<file path="src/rtl/sram_rw_ctrl_pkg.sv">
// Shared types and default geometry for the SRAM read/write controller.
// The FSM has an init sweep phase followed by normal request service.
package sram_rw_ctrl_pkg;

  localparam int DEFAULT_DEPTH = 8192;
  localparam int DEFAULT_WIDTH = 64;
  localparam int DEFAULT_AW    = 13;

  typedef enum logic {
    INIT = 1'b0,
    RUN  = 1'b1
  } state_t;

  // Highest entry index for a given depth, sized to the address bus.
  function automatic logic [DEFAULT_AW-1:0] last_addr(input int depth);
    return DEFAULT_AW'(depth - 1);
  endfunction

endpackage

</file>
<file path="src/rtl/sram_resp_buf.sv">
// Read response path: one-cycle bypass of SRAM read data, plus a hold register
// that captures the data when the consumer stalls so resp_rdata stays stable.
module sram_resp_buf #(
  parameter int WIDTH = 64
) (
  input  logic             clock,
  input  logic             reset_n,
  input  logic             rd_fire,
  input  logic [WIDTH-1:0] sram_rdata,
  input  logic             resp_ready,
  output logic             resp_valid,
  output logic [WIDTH-1:0] resp_rdata,
  output logic             resp_stall
);

  logic             pend_reg, pend_next;
  logic             held_reg, held_next;
  logic [WIDTH-1:0] hold_reg, hold_next;

  always_ff @(posedge clock or negedge reset_n) begin
    if (!reset_n) begin
      pend_reg <= 1'b0;
      held_reg <= 1'b0;
      hold_reg <= '0;
    end else begin
      pend_reg <= pend_next;
      held_reg <= held_next;
      hold_reg <= hold_next;
    end
  end

  // sram_rdata is only sampled in the cycle right after a read enable.
  always_comb begin
    pend_next = rd_fire;
    held_next = held_reg;
    hold_next = hold_reg;
    if (pend_reg && !resp_ready) begin
      held_next = 1'b1;
      hold_next = sram_rdata;
    end else if (held_reg && resp_ready) begin
      held_next = 1'b0;
    end
  end

  assign resp_valid = pend_reg | held_reg;
  assign resp_rdata = held_reg ? hold_reg : sram_rdata;
  assign resp_stall = resp_valid & ~resp_ready;

endmodule

</file>
<file path="src/rtl/sram_rw_ctrl.sv">
// Single-port SRAM controller: sweeps INIT_VAL into every entry after reset,
// then serves read/write requests with one-cycle read latency.
module sram_rw_ctrl
  import sram_rw_ctrl_pkg::*;
#(
  parameter int               DEPTH    = DEFAULT_DEPTH,
  parameter int               WIDTH    = DEFAULT_WIDTH,
  parameter int               AW       = DEFAULT_AW,
  parameter logic [WIDTH-1:0] INIT_VAL = '0
) (
  input  logic             clock,
  input  logic             reset_n,
  input  logic             req_valid,
  output logic             req_ready,
  input  logic             req_write,
  input  logic [AW-1:0]    req_addr,
  input  logic [WIDTH-1:0] req_wdata,
  output logic             resp_valid,
  input  logic             resp_ready,
  output logic [WIDTH-1:0] resp_rdata,
  output logic             sram_en,
  output logic             sram_wmode,
  output logic [AW-1:0]    sram_addr,
  output logic [WIDTH-1:0] sram_wdata,
  input  logic [WIDTH-1:0] sram_rdata,
  output logic             init_done
);

  localparam logic [AW-1:0] LAST_ADDR = AW'(DEPTH - 1);

  state_t        state_reg, state_next;
  logic [AW-1:0] count_reg, count_next;
  logic          req_fire;
  logic          rd_fire;
  logic          resp_stall;

  always_ff @(posedge clock or negedge reset_n) begin
    if (!reset_n) begin
      state_reg <= INIT;
      count_reg <= '0;
    end else begin
      state_reg <= state_next;
      count_reg <= count_next;
    end
  end

  always_comb begin
    state_next = state_reg;
    count_next = count_reg;
    if (state_reg == INIT) begin
      count_next = count_reg + AW'(1);
      if (count_reg == LAST_ADDR) begin
        state_next = RUN;
        count_next = '0;
      end
    end
  end

  assign init_done = (state_reg == RUN);

  // Writes never wait; reads wait only while a response is stalled.
  always_comb begin
    req_ready = 1'b0;
    if (state_reg == RUN) begin
      req_ready = req_write | ~resp_stall;
    end
  end

  assign req_fire = req_valid & req_ready;
  assign rd_fire  = req_fire & ~req_write;

  always_comb begin
    sram_en    = 1'b0;
    sram_wmode = 1'b0;
    sram_addr  = '0;
    sram_wdata = '0;
    case (state_reg)
      INIT: begin
        // Keep the SRAM idle for as long as reset is held.
        sram_en    = reset_n;
        sram_wmode = 1'b1;
        sram_addr  = count_reg;
        sram_wdata = INIT_VAL;
      end
      RUN: begin
        if (req_fire) begin
          sram_en    = 1'b1;
          sram_wmode = req_write;
          sram_addr  = req_addr;
          sram_wdata = req_wdata;
        end
      end
      default: begin
        sram_en = 1'b0;
      end
    endcase
  end

  sram_resp_buf #(
    .WIDTH(WIDTH)
  ) u_resp_buf (
    .clock      (clock),
    .reset_n    (reset_n),
    .rd_fire    (rd_fire),
    .sram_rdata (sram_rdata),
    .resp_ready (resp_ready),
    .resp_valid (resp_valid),
    .resp_rdata (resp_rdata),
    .resp_stall (resp_stall)
  );

endmodule

</file>
<file path="config.mk">
export PLATFORM = asap7
export DESIGN_NAME = sram_rw_ctrl
export DESIGN_NICKNAME = d
export VERILOG_FILES = /design/src/rtl/sram_rw_ctrl_pkg.sv /design/src/rtl/sram_resp_buf.sv /design/src/rtl/sram_rw_ctrl.sv
export SDC_FILE = /design/constraint.sdc
export NUM_CORES = 1
export LEC_CHECK = 0
export BUFFER_PORTS_ARGS = -buffer_cell BUFx4_ASAP7_75t_R
export CORE_UTILIZATION = 25
export CORNER = TC
export DETAILED_ROUTE_END_ITERATION = 8
export PLACE_DENSITY_LB_ADDON = 0.1
export SYNTH_ARGS = -nofsm -noshare
export SYNTH_HDL_FRONTEND = slang
export SYNTH_SLANG_ARGS = --single-unit
</file>
<file path="constraint.sdc">
# times in ps, capacitances in fF
create_clock -name clock -period 361 [get_ports clock]
set_input_delay 18.05 -clock clock [delete_from_list [all_inputs] [get_ports clock]]
set_output_delay 18.05 -clock clock [all_outputs]
set_load 5 [all_outputs]
</file>
==> run metrics <==
status=finished with violations; failing checks=max-slew violations, negative setup slack; WS Path Type=reg2out; slew margin rel.=-34.0%; row count=between 60 and 70; Routed Antenna Nets=0; area leader, netlist=DFFASRHQNx1; crit share post-route=124%; GRT Util Overall=about 7.4%; Vias per Instance=between 5 and 6; post-DP HPWL=between 1500 and 2000 um; Final Max Tran Viols=between 60 and 70; wire per inst=1.89 um; pwr dens=between 4000 and 5000 nW/um^2; worst-case clock buffer depth=2; Hold Violations, Final=0; Crit path arrival time=roughly 430 ps; routed wl M3=slightly above 900 um; Max Cap Viol=0; placed cell areas=roughly 100 sq um; worst vdd ir=just under 2 mV; DP Cell Count=971; Place WS=76.3 ps; first-pass GRT wire length=approximately 3300 um; leakage power=between 100 and 150 nW; final WL=2120 um; # diodes=0; Syn Std Cell Area=68.7 sq um; # resized after CTS=0; Synth Register Bits=80; Fmax achieved=approximately 2200 MHz; Hold WC Path Type=in2async; worst-margin pin slew=between 400 and 500 ps; final setup vio count=slightly above 40; total power after layout=570 uW; Die Wd=18.6 um; pin count of the biggest net entering global routing=between 100 and 150; setup ws final=-87.4 ps; number of global-route vias before repair=6697; TritonCTS Sinks=80; Final Non-Filler Cells=1122; Post-Route Setup TNS=-2591 ps; Yosys cell types=23; Ys Warns=1; CTS Buf Count=9; Largest register FFs=64; CTS tree=done; M2 WL=745 um; crit path max fanout=around 130; Routed M4 length=around 340 um; syn_area_per_cell=0.133 sq um; CORE AREA=~270 sq um; routability cong.=slightly below 0.6; fin area=around 110 sq um; drt pass-1 iters=4; share of layout cells above drive strength 1=about 47%; clk slew on worst S/H paths=roughly 27 ps; main area contributors after synthesis=DFFASRHQNx1, NOR2x1, AO21x1, AND3x1, BUFx2; Port Buffers=just under 300; ys async rst share=between 90% and 100%; cell count after synthesis=517; post-synth top area share=~44%; WP data required=about 340 ps; CP Capture Type=output pin; DRT iter0 DRCs=roughly 130; clock latency on the worst-skew pair=64 ps; GRT overflow=0; vias=6689; IO Count=a little under 300; critical path's slowest cell=DFFASRHQNx1; Starting Density=between 20% and 30%; total die area=about 350 sq um; Period minus WS final=between 400 and 500 ps; RSZ-0062 raised after global routing=no; CTS H-tree depth=3; commonest non-fill, non-tap cell in the layout=BUFx4; ys flop type=DFFASRHQNx1; final net count=roughly 1.1k; critical-path cell list=BUFx10 > NOR2x1 > AO21x1 > BUFx4; slowest cell delay on critical path=68 ps; Startpoint Class=flip-flop; most frequent cells in the layout=BUFx4, BUFx2, NOR2x1; Area Growth Syn to Fin=66.4%; CTS root buf=BUFx4; Die H=18.6 um; Remaining DRCs=0; post-synthesis sequential area ratio=44.1%; clk_skew=about 4.2 ps
## where the power goes
group,total (mW),internal [mW],switching (mW)
registers,0.242,0.226,0.0160
clock network,0.161,0.0648,0.0959
logic,0.167,0.0975,0.0694
total,0.570,0.388,0.181
## critical path: cells and delay by family (launching register included)
kind,cells,cell delay (ps)
buf+inv,2,76
simple gates,1,53
compound gates,1,32
flops,1,68
## routing by layer
layer	GRT usage (%)	vias up	part of all wire (%)
M7	0	-	0
M6	0	0	0.047
M5	2.73	2	5.1
M4	5.61	133	16
M3	13.6	484	43
M2	14.8	3454	35
M1	-	2616	-
## path summary, 6_finish.rpt
kind,from,end,slack (ps),depth (start not counted)
min in group clock,resp_ready,u_resp_buf.held_reg,7,4
worst min-delay path,reset_n,u_resp_buf.hold_reg[50],6,3
max in group asynchronous,reset_n,u_resp_buf.hold_reg[0],274,3
worst min register to register,count_reg[12],init_done,63,1
worst max register to register,u_resp_buf.pend_reg,u_resp_buf.hold_reg[33],107,4
worst max-delay path,u_resp_buf.held_reg,resp_rdata[40],-87,4
## through the flow
stage                     hold WS, ps  utilization [%]
after detailed placement         44.5             37.8
after global placement           46.1             37.8
after CTS                       0.391             41.8
after global routing             3.09             42.0
after floorplan                 -3.11                -
final                            6.16             42.0
## timing repair
| action | 4_1_cts | 5_1_grt |
|---|---|---|
| setup buffers | 0 | 4 |
| setup endpoints to repair | 0 | 66 |
| hold buffers | 131 | 1 |
| hold endpoints to repair | 112 | 1 |
## layout make-up
type                       count  area (sq um)
clock buffer                  11          1.20
clock inverter                 4         0.350
fill                        1372           158
inverter                      18         0.816
multi-input combinational    371          33.9
sequential                    80          30.3
tap                          122          3.56
tie                           80          3.50
timing repair buffer         436          40.7
## logic make-up (layout without fill, tap and decap cells)
logic type / after synthesis / after routing / synth area share [%]
other cells: 1 / 80 / 0.0637
buf+inv: 65 / 469 / 6.52
simple gates: 212 / 212 / 27.1
xor+xnor: 10 / 10 / 2.38
compound gates: 149 / 149 / 19.8
flops: 80 / 80 / 44.1
## cells in the mapped netlist (3+ instances only)
library cell,count
NOR2x1,128
OA21x2,5
BUFx2,41
AO32x1,12
BUFx3,3
DFFASRHQNx1,80
INVx1,17
OR4x1,3
NAND2x1,3
AO21x1,127
AND3x1,65
OR3x1,8
OAI21x1,3
AND2x2,3
XNOR2x2,8
Note: power is estimated with default switching activity, not from simulation.
